`src/rtl/sd_response_receiver_pkg.sv`:
```
// Shared definitions for the SD response receiver.
// Holds the receiver FSM encoding, the CRC7 polynomial and the default
// frame geometry used by the top level, the interface and the CRC engine.
package sd_response_receiver_pkg;

  typedef enum logic [1:0] {
    IDLE       = 2'd0,
    WAIT_START = 2'd1,
    RECEIVE    = 2'd2,
    DONE       = 2'd3
  } rx_state_t;

  // x^7 + x^3 + 1, with the x^7 term implied by the shift-out.
  localparam logic [6:0] CRC7_POLY = 7'h09;

  localparam int DEFAULT_FRAME_WIDTH = 48;
  localparam int DEFAULT_TIMEOUT     = 64;
  localparam int DEFAULT_CNT_WIDTH   = 8;

endpackage

```
`src/rtl/sd_response_receiver_if.sv`:
```
// Host/line-side signal bundle of the SD response receiver.
// master: host controller / stimulus side (drives start_rx and serial_in).
// slave : the receiver (drives the frame and its status flags).
//   start_rx       arm pulse
//   serial_in      line bit from the PAD, idles high
//   response       received frame, MSB is the start bit
//   response_ready one-cycle completion/timeout pulse
//   crc_error, end_bit_error, timeout  sticky status until next arm
//   busy           receiver is waiting for or receiving a frame
interface sd_response_receiver_if #(
  parameter int FRAME_WIDTH = 48
) ();

  logic                   start_rx;
  logic                   serial_in;
  logic [FRAME_WIDTH-1:0] response;
  logic                   response_ready;
  logic                   crc_error;
  logic                   end_bit_error;
  logic                   timeout;
  logic                   busy;

  modport master (
    output start_rx, serial_in,
    input  response, response_ready, crc_error, end_bit_error, timeout, busy
  );

  modport slave (
    input  start_rx, serial_in,
    output response, response_ready, crc_error, end_bit_error, timeout, busy
  );

endinterface

```
`src/rtl/sd_response_receiver_crc7_serial.sv`:
```
// Bit-serial CRC7 engine (x^7+x^3+1, initial value 0), MSB-first.
// Ports:
//   Clock, Reset  clock and asynchronous active-low reset
//   Enable        advance (or clear) only when high; otherwise hold
//   clear         return the register to 0 (takes priority over bit_in)
//   bit_in        next message bit
//   crc           current remainder
module crc7_serial
  import sd_response_receiver_pkg::*;
(
  input  logic       Clock,
  input  logic       Reset,
  input  logic       Enable,
  input  logic       clear,
  input  logic       bit_in,
  output logic [6:0] crc
);

  logic feedback;

  assign feedback = bit_in ^ crc[6];

  always_ff @(posedge Clock or negedge Reset) begin
    if (!Reset) begin
      crc <= 7'h00;
    end else if (Enable) begin
      if (clear) crc <= 7'h00;
      else       crc <= {crc[5:0], 1'b0} ^ (feedback ? CRC7_POLY : 7'h00);
    end
  end

endmodule

```
`src/rtl/sd_response_receiver.sv`:
```
// SD response frame receiver.
// Once armed by start_rx it waits (bounded by TIMEOUT) for a start bit on
// serial_in, shifts in FRAME_WIDTH bits MSB-first, then checks the CRC7
// field and the end bit and pulses response_ready.
// Ports:
//   Clock, Reset  clock and asynchronous active-low reset
//   Enable        clock qualifier; all state holds while low
//   bus           sd_response_receiver_if slave modport (see interface)
module sd_response_receiver
  import sd_response_receiver_pkg::*;
#(
  parameter int FRAME_WIDTH = DEFAULT_FRAME_WIDTH,
  parameter int TIMEOUT     = DEFAULT_TIMEOUT,
  parameter int CNT_WIDTH   = DEFAULT_CNT_WIDTH
) (
  input logic                  Clock,
  input logic                  Reset,
  input logic                  Enable,
  sd_response_receiver_if.slave bus
);

  // bcnt value while the end bit is on the line
  localparam logic [CNT_WIDTH-1:0] LAST_BIT = CNT_WIDTH'(FRAME_WIDTH - 1);
  // number of leading bits covered by the CRC
  localparam logic [CNT_WIDTH-1:0] CRC_BITS = CNT_WIDTH'(FRAME_WIDTH - 8);
  localparam logic [CNT_WIDTH-1:0] TO_LAST  = CNT_WIDTH'(TIMEOUT - 1);

  rx_state_t              state, state_next;
  logic [CNT_WIDTH-1:0]   bcnt, tcnt;
  logic [FRAME_WIDTH-1:0] response_q;
  logic                   ready_q, crc_err_q, end_err_q, timeout_q;
  logic [6:0]             crc;

  logic arm, start_seen, expire, wait_tick, shift, last_bit, crc_feed, busy;

  // State register
  always_ff @(posedge Clock or negedge Reset) begin
    if (!Reset)      state <= IDLE;
    else if (Enable) state <= state_next;
  end

  // Next-state logic; a start bit on the expiry edge wins over the timeout
  always_comb begin
    state_next = state;
    case (state)
      IDLE, DONE: if (bus.start_rx) state_next = WAIT_START;
      WAIT_START: begin
        if (!bus.serial_in)     state_next = RECEIVE;
        else if (tcnt == TO_LAST) state_next = DONE;
      end
      RECEIVE:    if (bcnt == LAST_BIT) state_next = DONE;
      default:    state_next = IDLE;
    endcase
  end

  // Output / control decode
  always_comb begin
    arm        = 1'b0;
    start_seen = 1'b0;
    expire     = 1'b0;
    wait_tick  = 1'b0;
    shift      = 1'b0;
    last_bit   = 1'b0;
    busy       = 1'b0;
    case (state)
      IDLE, DONE: arm = Enable && bus.start_rx;
      WAIT_START: begin
        busy       = 1'b1;
        start_seen = Enable && !bus.serial_in;
        expire     = Enable && bus.serial_in && (tcnt == TO_LAST);
        wait_tick  = Enable && bus.serial_in && (tcnt != TO_LAST);
      end
      RECEIVE: begin
        busy     = 1'b1;
        shift    = Enable;
        last_bit = Enable && (bcnt == LAST_BIT);
      end
      default: ;
    endcase
    // incoming bit index is bcnt+1; only the leading CRC_BITS bits are covered
    crc_feed = start_seen || (shift && (bcnt < CRC_BITS));
  end

  // Frame shift register and bit counter
  always_ff @(posedge Clock or negedge Reset) begin
    if (!Reset) begin
      response_q <= '0;
      bcnt       <= '0;
    end else if (arm) begin
      response_q <= '0;
      bcnt       <= '0;
    end else if (start_seen) begin
      response_q <= {response_q[FRAME_WIDTH-2:0], bus.serial_in};
      bcnt       <= CNT_WIDTH'(1);
    end else if (shift) begin
      response_q <= {response_q[FRAME_WIDTH-2:0], bus.serial_in};
      bcnt       <= bcnt + CNT_WIDTH'(1);
    end
  end

  // Start-bit watchdog
  always_ff @(posedge Clock or negedge Reset) begin
    if (!Reset)         tcnt <= '0;
    else if (arm)       tcnt <= '0;
    else if (wait_tick) tcnt <= tcnt + CNT_WIDTH'(1);
  end

  // Sticky status flags; on the end-bit edge response_q[6:0] holds the CRC field
  always_ff @(posedge Clock or negedge Reset) begin
    if (!Reset) begin
      crc_err_q <= 1'b0;
      end_err_q <= 1'b0;
      timeout_q <= 1'b0;
    end else if (arm) begin
      crc_err_q <= 1'b0;
      end_err_q <= 1'b0;
      timeout_q <= 1'b0;
    end else if (expire) begin
      timeout_q <= 1'b1;
    end else if (last_bit) begin
      crc_err_q <= (crc != response_q[6:0]);
      end_err_q <= !bus.serial_in;
    end
  end

  // Completion pulse; it holds through Enable=0 so enabled logic sees it once
  always_ff @(posedge Clock or negedge Reset) begin
    if (!Reset)      ready_q <= 1'b0;
    else if (Enable) ready_q <= expire || last_bit;
  end

  crc7_serial u_crc7 (
    .Clock  (Clock),
    .Reset  (Reset),
    .Enable (arm || crc_feed),
    .clear  (arm),
    .bit_in (bus.serial_in),
    .crc    (crc)
  );

  assign bus.response       = response_q;
  assign bus.response_ready = ready_q;
  assign bus.crc_error      = crc_err_q;
  assign bus.end_bit_error  = end_err_q;
  assign bus.timeout        = timeout_q;
  assign bus.busy           = busy;

endmodule

```
`src/flat_wrapper.sv`:
```
// flat-port wrapper written by rule: the top's interface ports become plain ports
module sd_response_receiver_flat import sd_response_receiver_pkg::*;
#(
  parameter int FRAME_WIDTH = DEFAULT_FRAME_WIDTH,
  parameter int TIMEOUT     = DEFAULT_TIMEOUT,
  parameter int CNT_WIDTH   = DEFAULT_CNT_WIDTH
)
  (Clock, Reset, Enable, bus_start_rx, bus_serial_in, bus_response, bus_response_ready, bus_crc_error, bus_end_bit_error, bus_timeout, bus_busy);
  sd_response_receiver_if #(.FRAME_WIDTH(FRAME_WIDTH)) bus_i ();
  input logic Clock;
  input logic Reset;
  input logic Enable;
  input wire logic [$bits(bus_i.start_rx)-1:0] bus_start_rx;
  input wire logic [$bits(bus_i.serial_in)-1:0] bus_serial_in;
  output wire logic [$bits(bus_i.response)-1:0] bus_response;
  output wire logic [$bits(bus_i.response_ready)-1:0] bus_response_ready;
  output wire logic [$bits(bus_i.crc_error)-1:0] bus_crc_error;
  output wire logic [$bits(bus_i.end_bit_error)-1:0] bus_end_bit_error;
  output wire logic [$bits(bus_i.timeout)-1:0] bus_timeout;
  output wire logic [$bits(bus_i.busy)-1:0] bus_busy;
  assign bus_i.start_rx = bus_start_rx;
  assign bus_i.serial_in = bus_serial_in;
  assign bus_response = bus_i.response;
  assign bus_response_ready = bus_i.response_ready;
  assign bus_crc_error = bus_i.crc_error;
  assign bus_end_bit_error = bus_i.end_bit_error;
  assign bus_timeout = bus_i.timeout;
  assign bus_busy = bus_i.busy;
  sd_response_receiver #(.FRAME_WIDTH(FRAME_WIDTH), .TIMEOUT(TIMEOUT), .CNT_WIDTH(CNT_WIDTH)) u_core (.Clock(Clock), .Reset(Reset), .Enable(Enable), .bus(bus_i));
endmodule
```
`config.mk`:
```
export PLATFORM = ihp-sg13g2
export DESIGN_NAME = sd_response_receiver_flat
export DESIGN_NICKNAME = d
export VERILOG_FILES = /design/src/rtl/sd_response_receiver_pkg.sv /design/src/rtl/sd_response_receiver_if.sv /design/src/rtl/sd_response_receiver_crc7_serial.sv /design/src/rtl/sd_response_receiver.sv /design/src/flat_wrapper.sv
export SDC_FILE = /design/constraint.sdc
export NUM_CORES = 1
export LEC_CHECK = 0
export ABC_AREA = 1
export BUFFER_PORTS_ARGS = -buffer_cell sg13g2_buf_4
export CORE_MARGIN = 17
export CORE_UTILIZATION = 55
export DETAILED_ROUTE_END_ITERATION = 12
export GPL_TIMING_DRIVEN = 0
export PLACE_DENSITY = 0.77
export SETUP_SLACK_MARGIN = 0.15
export SLEW_MARGIN = 10
export SYNTH_ARGS = -nofsm -noshare
export SYNTH_HDL_FRONTEND = slang
export SYNTH_SLANG_ARGS = --single-unit
```
`constraint.sdc`:
```
create_clock -name Clock -period 1.4 [get_ports Clock]
set_clock_uncertainty 0.05 [all_clocks]
set_input_delay 0.14 -clock Clock [delete_from_list [all_inputs] [get_ports Clock]]
set_output_delay 0.14 -clock Clock [all_outputs]
set_load 0.01 [all_outputs]
```
`ihp-sg13g2_excerpts/config.mk`:
```
# Some lines of ihp-sg13g2/config.mk
# The design's config.mk overrides what is set with ?=.
export DONT_USE_CELLS += \
sg13g2_lgcp_1 \
sg13g2_sighold \
sg13g2_slgcp_1 \
sg13g2_dfrbp_2
export MIN_ROUTING_LAYER    ?= Metal2
export MAX_ROUTING_LAYER    ?= Metal5
```
`ihp-sg13g2_excerpts/tech.lef`:
```
# Some lines of ihp-sg13g2/lef/sg13g2_tech.lef
LAYER Metal2
  TYPE ROUTING ;
  DIRECTION VERTICAL ;
  PITCH 0.48 ;
  WIDTH 0.20 ;
END Metal2
LAYER Metal3
  TYPE ROUTING ;
  DIRECTION HORIZONTAL ;
  PITCH 0.42 ;
  WIDTH 0.20 ;
END Metal3
LAYER Metal4
  TYPE ROUTING ;
  DIRECTION VERTICAL ;
  PITCH 0.48 ;
  WIDTH 0.20 ;
END Metal4
LAYER Metal5
  TYPE ROUTING ;
  DIRECTION HORIZONTAL ;
  PITCH 0.42 ;
  WIDTH 0.20 ;
END Metal5
# Some lines of ihp-sg13g2/lef/sg13g2_stdcell.lef
SITE CoreSite
  CLASS CORE ;
  SIZE 0.48 BY 3.78 ;
END CoreSite
```
`ihp-sg13g2_excerpts/setRC.tcl`:
```
# Some lines of ihp-sg13g2/setRC.tcl
# kohm/um and pF/um, for estimates until the routed wires are extracted.
set_layer_rc -layer Metal2 -resistance 2.53519E-03 -capacitance 1.69121E-04
set_layer_rc -layer Metal3 -resistance 1.54329E-03 -capacitance 1.82832E-04
set_layer_rc -layer Metal4 -resistance 6.31424E-04 -capacitance 1.66454E-04
set_layer_rc -layer Metal5 -resistance 6.84051E-04 -capacitance 8.57431E-05
set_wire_rc -signal -resistance 2.07259E-03 -capacitance 1.73072E-04
set_wire_rc -clock -resistance 2.48603E-03 -capacitance 1.44812E-04
```
`ihp-sg13g2_excerpts/cells.lib`:
```
/* An excerpt, not the whole library; the values are those that the flow read. Cells: for some kinds
   of gate, the type with the most total area after synthesis of run 1. Some cells of the worst
   setup path after layout of run 1 are included. Some of that path's arcs have their delay table,
   in full. Further tables are examples, with their first few index points only. Everything else is
   left out. */
/* ihp-sg13g2/lib/sg13g2_stdcell_typ_1p20V_25C.lib */
library (sg13g2_stdcell_typ_1p20V_25C) {
  delay_model : table_lookup;
  capacitive_load_unit (1,pf);
  leakage_power_unit : "1pW";
  time_unit : "1ns";
  voltage_unit : "1V";
  nom_temperature : 25;
  nom_voltage : 1.2;
  operating_conditions (sg13g2_stdcell_typ_1p20V_25C) {
    process : 1;
    temperature : 25;
    voltage : 1.2;
  }
  lu_table_template (TIMING_DELAY_7x7ds1) {
    variable_1 : input_net_transition;
    variable_2 : total_output_net_capacitance;
  }
  power_lut_template (passive_POWER_7x1ds1) {
    variable_1 : input_transition_time;
  }
  cell (sg13g2_dfrbpq_1) {
    area : 48.9888;
    cell_leakage_power : 510.516;
    pin (Q) {
      direction : "output";
      function : "IQ";
      max_capacitance : 0.3;
    }
    pin (CLK) {
      direction : "input";
      capacitance : 0.00276968;
      internal_power () {
        rise_power (passive_POWER_7x1ds1) {
          index_1 ("0.0186, 0.0966");
          values ( \
            "0.0110468, 0.0106605" \
          );
        }
      }
    }
    pin (D) {
      direction : "input";
      capacitance : 0.00141962;
    }
    pin (RESET_B) {
      direction : "input";
      capacitance : 0.00508666;
    }
    ff (IQ,IQN) {
      clear : "RESET_B'";
      clocked_on : "CLK";
      next_state : "D";
    }
  }
  cell (sg13g2_dfrbpq_2) {
    area : 50.8032;
    pin (Q) {
      direction : "output";
      function : "IQ";
      max_capacitance : 0.6;
      timing () {
        related_pin : "CLK";
        timing_sense : non_unate;
        timing_type : rising_edge;
        cell_rise (TIMING_DELAY_7x7ds1) {
          index_1 ("0.0186, 0.0966, 0.174, 0.3294, 0.6408, 1.263, 2.5074");
          index_2 ("0.001, 0.0468, 0.078, 0.1296, 0.216, 0.36, 0.6");
          values ( \
            "0.167479, 0.239245, 0.282804, 0.354412, 0.474129, 0.673521, 1.006", \
            "0.205028, 0.276785, 0.320311, 0.392013, 0.511729, 0.711206, 1.04357", \
            "0.230715, 0.302456, 0.345941, 0.417511, 0.537241, 0.736556, 1.0695", \
            "0.269105, 0.340814, 0.384362, 0.455974, 0.575667, 0.774967, 1.10725", \
            "0.3243, 0.396061, 0.439583, 0.511148, 0.630938, 0.830225, 1.16242", \
            "0.400433, 0.47233, 0.515871, 0.587529, 0.707205, 0.906748, 1.23883", \
            "0.502744, 0.575123, 0.618683, 0.690349, 0.810033, 1.00941, 1.34157" \
          );
        }
      }
    }
    pin (CLK) {
      direction : "input";
      capacitance : 0.00277906;
    }
    pin (D) {
      direction : "input";
      capacitance : 0.00142328;
    }
    pin (RESET_B) {
      direction : "input";
      capacitance : 0.00513072;
    }
    ff (IQ,IQN) {
      clear : "RESET_B'";
      clocked_on : "CLK";
      next_state : "D";
    }
  }
  cell (sg13g2_inv_1) {
    area : 5.4432;
    cell_leakage_power : 63.0032;
    pin (Y) {
      direction : "output";
      function : "!(A)";
      max_capacitance : 0.3;
    }
    pin (A) {
      direction : "input";
      capacitance : 0.00286745;
    }
  }
  cell (sg13g2_nand2_1) {
    area : 7.2576;
    pin (Y) {
      direction : "output";
      function : "!(A*B)";
      max_capacitance : 0.3;
      timing () {
        related_pin : "A";
        timing_sense : negative_unate;
        timing_type : combinational;
        cell_rise (TIMING_DELAY_7x7ds1) {
          index_1 ("0.0186, 0.0966, 0.174, 0.3294, 0.6408, 1.263, 2.5074");
          index_2 ("0.001, 0.0234, 0.039, 0.0648, 0.108, 0.18, 0.3");
          values ( \
            "0.022718, 0.0868603, 0.130096, 0.20142, 0.320847, 0.520133, 0.85146", \
            "0.0437056, 0.129513, 0.174291, 0.246105, 0.365471, 0.565524, 0.89649", \
            "0.0541793, 0.163308, 0.213434, 0.287968, 0.407899, 0.606988, 0.938816", \
            "0.0673349, 0.215685, 0.278617, 0.36541, 0.493274, 0.695091, 1.0268", \
            "0.0822709, 0.29173, 0.37664, 0.49014, 0.644312, 0.865312, 1.20561", \
            "0.0964593, 0.388683, 0.511224, 0.665425, 0.871485, 1.1448, 1.53076", \
            "0.10454, 0.507495, 0.681373, 0.905076, 1.19194, 1.56387, 2.05647" \
          );
        }
      }
    }
    pin (A) {
      direction : "input";
      capacitance : 0.00288593;
    }
    pin (B) {
      direction : "input";
      capacitance : 0.00297812;
    }
  }
  cell (sg13g2_nand3_1) {
    area : 9.072;
    cell_leakage_power : 87.1848;
    pin (Y) {
      direction : "output";
      function : "!(A*B*C)";
      max_capacitance : 0.3;
    }
    pin (A) {
      direction : "input";
      capacitance : 0.00287977;
    }
    pin (B) {
      direction : "input";
      capacitance : 0.00300949;
    }
    pin (C) {
      direction : "input";
      capacitance : 0.00297917;
    }
  }
  cell (sg13g2_nor2_2) {
    area : 10.8864;
    pin (Y) {
      direction : "output";
      function : "!(A+B)";
      max_capacitance : 0.3;
      timing () {
        related_pin : "B";
        timing_sense : negative_unate;
        timing_type : combinational;
        cell_rise (TIMING_DELAY_7x7ds1) {
          index_1 ("0.0186, 0.0966, 0.174, 0.3294, 0.6408, 1.263, 2.5074");
          index_2 ("0.001, 0.0234, 0.039, 0.0648, 0.108, 0.18, 0.3");
          values ( \
            "0.0310609, 0.0993172, 0.144975, 0.219761, 0.344584, 0.552478, 0.899323", \
            "0.0515849, 0.133242, 0.179925, 0.255235, 0.380412, 0.588677, 0.935714", \
            "0.062146, 0.161613, 0.212425, 0.289809, 0.415365, 0.623506, 0.970105", \
            "0.0767924, 0.204997, 0.266687, 0.354271, 0.486423, 0.696637, 1.04305", \
            "0.0960221, 0.26652, 0.346924, 0.456857, 0.612191, 0.839146, 1.19266", \
            "0.121341, 0.34647, 0.454533, 0.599503, 0.797765, 1.07213, 1.46405", \
            "0.153764, 0.45101, 0.594452, 0.790402, 1.05603, 1.41106, 1.90204" \
          );
        }
      }
    }
    pin (A) {
      direction : "input";
      capacitance : 0.00580332;
    }
    pin (B) {
      direction : "input";
      capacitance : 0.00560432;
    }
  }
  cell (sg13g2_o21ai_1) {
    area : 9.072;
    cell_leakage_power : 126.64;
    pin (Y) {
      direction : "output";
      function : "!((A1+A2)*B1)";
      max_capacitance : 0.3;
    }
    pin (A1) {
      direction : "input";
      capacitance : 0.00337155;
    }
    pin (A2) {
      direction : "input";
      capacitance : 0.0033406;
    }
    pin (B1) {
      direction : "input";
      capacitance : 0.00320963;
    }
  }
}
```
# Yosys cells after proc, flatten, opt, wreduce, memory -nomap -nowiden
# Index checks and enable logic that the tools add are counted.
# totals
ff_bits	77
in_bits	5
output_inout_bits	53
wordCells	75
# op_classes
n_addsub	2
order_cmp	1
eq_ne	11
n_mux	30
bitwise_logic	2
n_reduce_logical	20
# ops
op	count
$mux 48	3
$mux 8	5
$add 8x1->8 const B	2
$eq 8x6->1 const B	2
$mux 1	15
$lt 8x6->1 const B	1
$mux 2	4
$ne 8x6->1 const B	1
$logic_and 1x1->1	7
$mux 7	1
$ne 7x7->1	1
$xor 7x4->7	1
$pmux 2 s3	1
$reduce_bool 2->1	3
$eq 2x2->1 const B	2
$mux 4	1
$ne 2x1->1 const B	2
$reduce_and 4->1	1
$reduce_or 2->1	2
$logic_or 1x1->1	3
$ne 3x2->1 const B	1
$reduce_bool 3->1	1
$eq 2x1->1 const B	1
$logic_not 2->1	1
other kinds (4)	4

# Logic depth before layout (Yosys ltp)
# Gate-level depths: netlist of run 1.
# logic_depth
depth_word	6
ltp_mapped	11
mapped_depth_nobuf	10

# Cells and area by module
# Synthesis of run 1 repeated with hierarchy kept, for this count alone.
# unflattened
cells_unflattened	410
area_unflattened_um2	6571.8
# modules_own_cells
mod	instances	cells_per_inst	area_each_um2	seq_area_each_um2
sd_response_receiver	1	375	6009.3	3429.2
crc7_serial	1	35	562.5	342.9

# Worst setup path before layout of run 1
# Ideal clock, no wire load.
# synth_timing
path_type	register to register
startpoint	reg u_core.state[0]
endpoint	reg u_core.response_q[27] (netlist: u_core.bus.response[27])
setup_ns	0.126
arrival_time_ns	0.934
required_time_ns	1.224
path_slack_ns	0.289
path_stages_with_launch	12
n_path_buf	3
period_less_slack_ns	1.111
cell_sequence	dfrbpq_1 > inv_1 > nor2_2 > nor2_2 > inv_2 > nor2_2 > nor2b_2 > nand2_2 > buf_8 > buf_8 > buf_8 > o21ai_1
# synth_between
elab_chain_cells	4
elab_cells_between_ends	11
cone_classes	eq/ne (3); mux (5); reduce/logical (3)
# synth_rtl
item	line_no	rtl
start, declared	sd_response_receiver.sv:28	rx_state_t state, state_next;
start signal, assigned	sd_response_receiver.sv:39	else if (Enable) state <= state_next;
$eq 2x2->1 (tied with other cells)	sd_response_receiver.sv:65	case (state)
$reduce_or 2->1 / $mux 1 (equally long branches)	sd_response_receiver.sv:65	
$mux 1 / $mux 48 (equally long branches)	sd_response_receiver.sv:65, sd_response_receiver.sv:92	
$reduce_bool 3->1 (no line) / $mux 48 (equally long branches)	-	
end signal, assigned	sd_response_receiver.sv:93	response_q <= {response_q[FRAME_WIDTH-2:0], bus.serial_in};
end signal, assigned	sd_response_receiver.sv:96	response_q <= {response_q[FRAME_WIDTH-2:0], bus.serial_in};
end, declared	sd_response_receiver.sv:30	logic [FRAME_WIDTH-1:0] response_q;
# Several ways; a longest one is shown, not always the timed one.
# A chain may end at the register's enable or synchronous reset.

# Worst setup path in the final report of run 1
# layout_timing
startpoint	reg u_core.state[1]
endpoint	reg u_core.state[1]
# layout_between
elab_chain_cells	4
elab_cells_between_ends	10
cone_classes	eq/ne (6); mux (1); reduce/logical (3)
# layout_rtl
item	line_no	rtl
$eq 2x2->1 / $logic_not 2->1 (equally long branches)	sd_response_receiver.sv:45	case (state)
$reduce_or 2->1	sd_response_receiver.sv:45	
$ne 2x2->1 (no line)	-	
$reduce_and 4->1 (no line)	-	
# Several ways; a longest one is shown, not always the timed one.

# The excerpt's cells in the synthesized netlist of run 1
# synth_cell_usage
cell_type	count	area_um2
dfrbpq_1	77	3772.1
nand3_1	70	635.0
o21ai_1	53	480.8
inv_1	72	391.9
nand2_1	51	370.1
nor2_2	5	54.4
other types (18)	83	867.2
total	411	6571.7

# Slew, load and delay along the final worst setup path of run 1
# With extracted wires. A load is pins plus wire; the timer also models wire resistance, so a delay can differ from the table's value at that load.
# layout_launch
path_type	register to register
launch_clock_arrival_ns	0.3335
# layout_path_arcs
cell_type	pins	edges	input_wire_delay_ns	in_slew_ns	fanout	load_cap_pF	cell_delay_ns	t_out_ns
dfrbpq_2	CLK->Q	rise->rise	0.0000	0.0334	3	0.0194	0.2034	0.5369
inv_2	A->Y	rise->fall	0.0002	0.0518	1	0.0083	0.0351	0.5722
nor2_2	B->Y	fall->rise	0.0001	0.0237	3	0.0160	0.0784	0.6507
nor2_2	A->Y	rise->fall	0.0002	0.0816	2	0.0092	0.0587	0.7096
buf_1	A->X	fall->fall	0.0001	0.0364	1	0.0062	0.0730	0.7826
buf_1	A->X	fall->fall	0.0001	0.0288	1	0.0060	0.0693	0.8521
buf_1	A->X	fall->fall	0.0001	0.0282	1	0.0068	0.0710	0.9231
buf_1	A->X	fall->fall	0.0001	0.0304	1	0.0033	0.0634	0.9866
buf_1	A->X	fall->fall	0.0000	0.0209	1	0.0043	0.0618	1.0484
buf_1	A->X	fall->fall	0.0001	0.0233	1	0.0046	0.0634	1.1119
nand2b_1	B->Y	fall->rise	0.0000	0.0240	1	0.0073	0.0464	1.1584
nand2_2	A->Y	rise->fall	0.0001	0.0433	1	0.0081	0.0510	1.2095
a21oi_2	B1->Y	fall->rise	0.0001	0.0394	3	0.0170	0.0956	1.3052
nand2_2	A->Y	rise->fall	0.0002	0.0957	2	0.0124	0.0784	1.3838
nand2_1	A->Y	fall->rise	0.0002	0.0590	1	0.0074	0.0549	1.4389
nand2_1	A->Y	rise->fall	0.0001	0.0456	1	0.0035	0.0494	1.4884
# layout_capture
arrival_time_ns	1.4884
required_time_ns	1.5683
path_slack_ns	0.0799

==> metrics, run 1 <==
Mapped Nets=416; Crit. End Element=flop; Num CTS Buffers=17; leakage power=246 nW; Yosys warning total=1; Crit Path Max Fanout=3; failing checks=max-fanout violations; die footprint=20500 um^2; Mean Syn Cell Area=16.0 um^2; Metal4 wire length=563 um; drt drc=0; # Taps=0; Clock Latency Late Sink=0.34 ns; initial antenna violation count=0; worst setup margin=0.0799 ns; CP startpoint kind=flop; Mapped Cells=411; via count=3369; worst reg-to-reg setup slack=0.08 ns; Required @ worst endpoint=1.57 ns; DRT Pass-1 Iters=4; share of layout cells above drive strength 1=24.7%; Area contributors post-synth=dfrbpq_1 57%, nand3_1 9.7%, o21ai_1 7.3%; fin util=77.1%; Worst Max-Slew Pin Slew=0.249 ns; Die X=143 um; Slew HR=90.1%; clock slew at reported path FFs=0.04 ns; vias in the first global route=3291; final hold violations=0; max-cap violation count=0; largest net degree at the start of global routing=17; Routability Congestion=0.506; WL Metal3=5.87 mm; clk sinks=77; Layout area overhead=35.2%; Setup WS pre-CTS=-0.247 ns; Top-Level Pins=58; hold crit path type=primary input to asynchronous set/reset pin; Total Wirelength=14.0 mm; post-synthesis register bit count=77; CTS root buffer=buf_4; Final nets=563; die height=143 um; Cell variety after synth=24; row count=28; Routed WL per cell=25.1 um; drt initial violations=290; sequential area share after synthesis=57.4%; Antenna Diode Count=0; top-area cell type share of the netlist area=57.4%; RSZ-0062 raised after global routing=true; count of endpoints failing setup in the final report=0; fin. max-slew vios=0; GRT Util Overall=9.25%; worst vdd ir=7970 uV; antenna viol nets, final=0; first-pass GRT wire length=21.1 mm; area of the core=11500 um^2; post-route cell area=8890 um^2; status=complete, but fails checks; placed inst area=7650 um^2; global route overflow=0; Max Fclk=0.758 GHz; Bufs on Longest Clock Path=2; area leader, netlist=dfrbpq_1; CTS H-tree lvls=4; Via density=6.03; DP HPWL=9.53 mm; DRT Metal2 WL=7.55 mm; Worst Path Arrival=1.49 ns; Fill cells=467; Initial Utilization=57.0%; Synth Cell Area=6570 um^2; Final Cycle Share=94.3%; setup_tns=0 ns; Pwr Total=8.42 mW; critical path class=flop to flop; number of port buffers=57; CTS tree=done; crit path time final=1.32 ns; Power Density=947 nW/um^2; max-fanout violation count=1
## power breakdown
| part | switching (mW) | internal, mW |
|---|---|---|
| logic | 1.25 | 1.56 |
| registers | 0.345 | 3.82 |
| clock network | 0.581 | 0.867 |
| total | 2.17 | 6.24 |
## sequential cells by signal (all words and copies together) (netlist names)
name,cells
u_core.bus.crc_error,1
u_core.bus.response,48
u_core.u_crc7.crc,7
u_core.state,2
u_core.bus.timeout,1
u_core.bus.response_ready,1
u_core.bcnt,8
u_core.tcnt,8
u_core.bus.end_bit_error,1
## cell families (layout without fill, tap and decap cells)
family | count (synthesis) | in the layout | share of synthesized area (%)
buffers and inverters | 93 | 241 | 9.61
AND/OR/NAND/NOR | 168 | 168 | 22.0
AO/OA/AOI/OAI | 63 | 63 | 8.75
flip-flops | 77 | 77 | 57.4
XOR/XNOR | 10 | 10 | 2.21
## worst paths after layout
path | startpoint | to | cells past startpoint
max | u_core.state[1] | u_core.state[1] | 15
min | Reset | u_core.bus.response[5] | 2
max reg2reg | u_core.state[1] | u_core.state[1] | 15
min reg2reg | u_core.bcnt[2] | u_core.bcnt[2] | 2
max in group asynchronous | Reset | u_core.bus.response[13] | 4
min in group Clock | bus_start_rx | u_core.bus.timeout | 5
## worst max-delay path: stages (launching register included)
cell and delay [ns]:
dfrbpq_2 0.20, inv_2 0.04, nor2_2 0.08, nor2_2 0.06, buf_1 0.07, buf_1 0.07, buf_1 0.07, buf_1 0.06
buf_1 0.06, buf_1 0.06, nand2b_1 0.05, nand2_2 0.05, a21oi_2 0.10, nand2_2 0.08, nand2_1 0.05, nand2_1 0.05
## Yosys cell counts
library cell,instances
dfrbpq_1,77
inv_1,72
nand3_1,70
o21ai_1,53
nand2_1,51
nor2_1,15
buf_2,12
nand4_1,9
a21oi_1,8
xor2_1,6
nor2_2,5
nor3_1,5
buf_8,4
nor2b_1,4
xnor2_1,4
buf_1,3
a22oi_1,2
and2_1,2
inv_2,2
nand2_2,2
nand2b_1,2
nand3b_1,1
nor2b_2,1
nor3_2,1
## cells in the final DEF, fill, tap and decap left out
master         instances
nand2_2                7
buf_8                 36
xor2_1                 6
xnor2_1                4
a21oi_1                7
inv_2                  4
and2_1                 2
dfrbpq_2               3
nor3_1                 5
o21ai_1               53
dlygate4sd3_1          2
nor2_2                 6
nand3_1               70
nand2_1               46
nor2b_2                1
buf_4                 60
buf_16                 6
nand4_1                9
inv_4                  1
nor2b_1                4
a22oi_1                2
nand2b_1               2
buf_2                 12
nor2_1                14
buf_1                 48
a21oi_2                1
nor3_2                 1
nand3b_1               1
dfrbpq_1              74
inv_1                 72
## what timing repair did
item                       4_1_cts  5_1_grt
hold endpoints to repair         3        0
pin swaps                        9       14
setup endpoints to repair       63       65
setup buffers                   16       19
hold buffers                     2        0
resized for setup               39       42
## cell type report
| class | count | area [um^2] | share of cell area (%) |
|---|---|---|---|
| Timing Repair Buffer | 128 | 1710 | 19.3 |
| Clock inverter | 3 | 16.3 | 0.184 |
| Buffer | 19 | 379 | 4.27 |
| Inverter | 74 | 415 | 4.68 |
| Sequential cell | 77 | 3780 | 42.5 |
| Clock buffer | 17 | 392 | 4.41 |
| Multi-Input combinational cell | 241 | 2200 | 24.7 |
## stage by stage
stage | hold WS, ns | cells
finish | 0.0776 | 559
global route | 0.0616 | 559
CTS | 0.0757 | 540
detailed placement | 0.224 | 502
global placement | 0.218 | 468
floorplan | 0.171 | 411
## metal layers
metal / global-route usage (%) / part of all wire [%] / up-vias
Metal5: 0 / 0.16 / -
Metal4: 0.0454 / 4.0 / 6
Metal3: 13.9 / 42 / 116
Metal1: - / - / 1693
Metal2: 24.2 / 54 / 1554
Note: power is estimated with default switching activity, not from simulation.
==> run 2, diff against run 1 <==
Settings changed: REMOVE_ABC_BUFFERS set to 1.
==> run 2 against run 1 <==
  * The run still ends with max-fanout violations unresolved
  * Fmax increased by 2.7%
  * Sequential share of layout area grew 0.99 points
  * Combinational power is 7% lower
  * First-iteration DRC count increased by 1.4%
  * Clock-buffer cell count unchanged
  * Sequential power barely moved
  * Critical path depth down 2
  * Sequential cell count unchanged
  * Largest cell class unchanged
  * Worst setup slack better by 0.035 ns
  * Worst hold slack worse by 0.040 ns
  * Largest power group unchanged
  * Wire length decreased by 7.4%
==> metrics, run 2 (same netlist as run 1, synthesis figures left out) <==
Top-Level Pins=58 (unchanged); Via density=6.07 (was 6.03); RSZ-0062 raised after global routing=true (unchanged); area of the core=11500 um^2 (unchanged); CP startpoint kind=flop (unchanged); GRT Util Overall=8.46% (was 9.25%); max incr delay on CP=0.20 ns (about the same); vias in the first global route=3127 (was 3291); clock slew at reported path FFs=0.03 ns (was 0.04 ns); number of port buffers=57 (unchanged); worst-path cell chain=inv_2, nor2_2, nor2_2, inv_2, buf_1, buf_1, buf_1, buf_1, buf_1, buf_1, buf_1, nand3_1, nand2_1 (was inv_2, nor2_2, nor2_2, buf_1, buf_1, buf_1, buf_1, buf_1, buf_1, nand2b_1, nand2_2, a21oi_2, nand2_2, nand2_1, nand2_1); DRT Metal2 WL=7.58 mm (was 7.55 mm); Routability Congestion=0.483 (was 0.506); Routed WL per cell=23.9 um (was 25.1 um); Num CTS Buffers=17 (unchanged); first-pass GRT wire length=19.6 mm (was 21.1 mm); Worst Max-Slew Pin Slew=0.241 ns (was 0.249 ns); cell count of the worst hold path=4; Slew HR=90.4% (was 90.1%); max-fanout violation count=1 (unchanged); Fill cells=455 (was 467); largest net degree at the start of global routing=17 (unchanged); Layout area overhead=32.1% (was 35.2%); WHS=0.0372 ns (was 0.0776 ns); Final nets=548 (was 563); RR Endpoint=u_core.state[1] (unchanged); Power Density=944 nW/um^2 (was 947 nW/um^2); status=complete, but fails checks (unchanged); Initial Utilization=57.0% (unchanged); Metal4 wire length=572 um (was 563 um); CTS tree=done (unchanged); via count=3302 (was 3369); commonest non-fill, non-tap cell in the layout=dfrbpq_1 (unchanged); worst reg-to-reg setup slack=0.11 ns (was 0.08 ns); failing checks=max-fanout violations (unchanged); CTS root buffer=buf_4 (unchanged); Slowest-stage cell, CP=dfrbpq_2 (unchanged); hold crit path type=primary input to flop (was primary input to asynchronous set/reset pin); final hold violations=0 (unchanged); r2r startpoint=u_core.state[0] (was u_core.state[1]); fin util=75.3% (was 77.1%); DP HPWL=8.85 mm (was 9.53 mm); post-route cell area=8680 um^2 (was 8890 um^2); Required @ worst endpoint=1.56 ns (was 1.57 ns); crit path time final=1.29 ns (was 1.32 ns); drt drc=0 (unchanged); R2R depth=13 (was 15); count of endpoints failing setup in the final report=0 (unchanged); hold endpoint=u_core.bus.response_ready; placed cell count=493 (was 502); placed inst area=7490 um^2 (was 7650 um^2); CTS H-tree lvls=4 (unchanged); Antenna Diode Count=0 (unchanged); Max Fclk=0.778 GHz (was 0.758 GHz); critical path class=flop to flop (unchanged); clk sinks=77 (unchanged); share of layout cells above drive strength 1=22.8% (was 24.7%); drt initial violations=294 (was 290); fin. max-slew vios=0 (unchanged); die height=143 um (unchanged); DR top layer=Metal5 (unchanged); # Taps=0 (unchanged); commonest non-fill, non-tap cells in the layout=75 x dfrbpq_1, 73 x inv_1, 70 x nand3_1 (was 74 x dfrbpq_1, 72 x inv_1, 70 x nand3_1); max reg flops=48 (unchanged); Hold Startpoint=Enable; Post-Layout Cell Count=544 (was 559); antenna viol nets, final=0 (unchanged); WL Metal3=4.79 mm (was 5.87 mm); Clock Latency Late Sink=0.33 ns (was 0.34 ns); Worst Path Arrival=1.45 ns (was 1.49 ns); Pwr Total=8.19 mW (was 8.42 mW); Total Wirelength=13.0 mm (was 14.0 mm); row count=28 (unchanged); Die X=143 um (unchanged); DRT Pass-1 Iters=4 (unchanged); initial antenna violation count=0 (unchanged); global route overflow=0 (unchanged); max-cap violation count=0 (unchanged); leakage power=259 nW (was 246 nW); worst vdd ir=12600 uV (was 7970 uV); Final Cycle Share=91.8% (was 94.3%); die footprint=20500 um^2 (unchanged); Crit Path Max Fanout=4 (was 3); crit-path most repeated cell=buf_1 (unchanged); Bufs on Longest Clock Path=2 (unchanged); Crit. End Element=flop (unchanged)
## run 2: changes by cell type in the layout (fill, tap and decap cells not counted), sizes merged
| cell | delta |
|---|---|
| buf | -15 |
## run 2: worst max-delay path by stage
| stage | from | end | slack (ns) | depth (start not counted) |
|---|---|---|---|---|
| after floorplan | u_core.state[0] | u_core.bus.response[0] | -0.27 | 8 |
| after global placement | u_core.state[0] | u_core.bus.response[35] | -0.66 | 8 |
| after detailed placement | u_core.state[1] | u_core.bus.response[28] | -0.21 | 12 |
| after CTS | u_core.state[1] | u_core.bus.response[19] | 0.12 | 12 |
| after global routing | u_core.state[0] | u_core.state[1] | 0.04 | 13 |
| final | u_core.state[0] | u_core.state[1] | 0.11 | 13 |
## run 2: timing repair
item / in CTS / in global routing
pin swaps: 2 / 9
endpoints found under the setup margin: 65 / 66
hold endpoints to repair: 3 / 0
gates resized for setup: 50 / 39
setup buffers: 7 / 22
hold buffers: 2 / 0
## run 2: layer usage
metal	track usage, %	vias up
Metal5	0	-
Metal1	-	1668
Metal2	23.7	1513
Metal3	11.5	111
Metal4	0	10
## run 2: per-stage QoR
| step | setup WS, ns | TNS [ns] |
|---|---|---|
| global placement | -0.665 | -38.64 |
| floorplan | -0.272 | -14.56 |
| finish | 0.115 | 0 |
| detailed placement | -0.209 | -4.29 |
| CTS | 0.124 | 0 |
| global route | 0.0391 | 0 |
## run 2: final cells by class
type	instances	area, um^2	area share [%]
multi-input combinational	241	2180	25.1
clock buffer	17	392	4.52
sequential	77	3780	43.5
clock inverter	3	16.3	0.188
inverter	74	410	4.72
timing repair buffer	132	1910	21.9
## run 2: critical path: cells and delay by family (launching register included)
family | cells | cell delay, ns
buffers and inverters | 9 | 0.54
flip-flops | 1 | 0.20
AND/OR/NAND/NOR | 4 | 0.36
## run 2: power by group
part	switching, mW	internal (mW)	total [mW]
clock	0.565	0.867	1.43
combinational	1.18	1.44	2.62
sequential	0.325	3.82	4.14
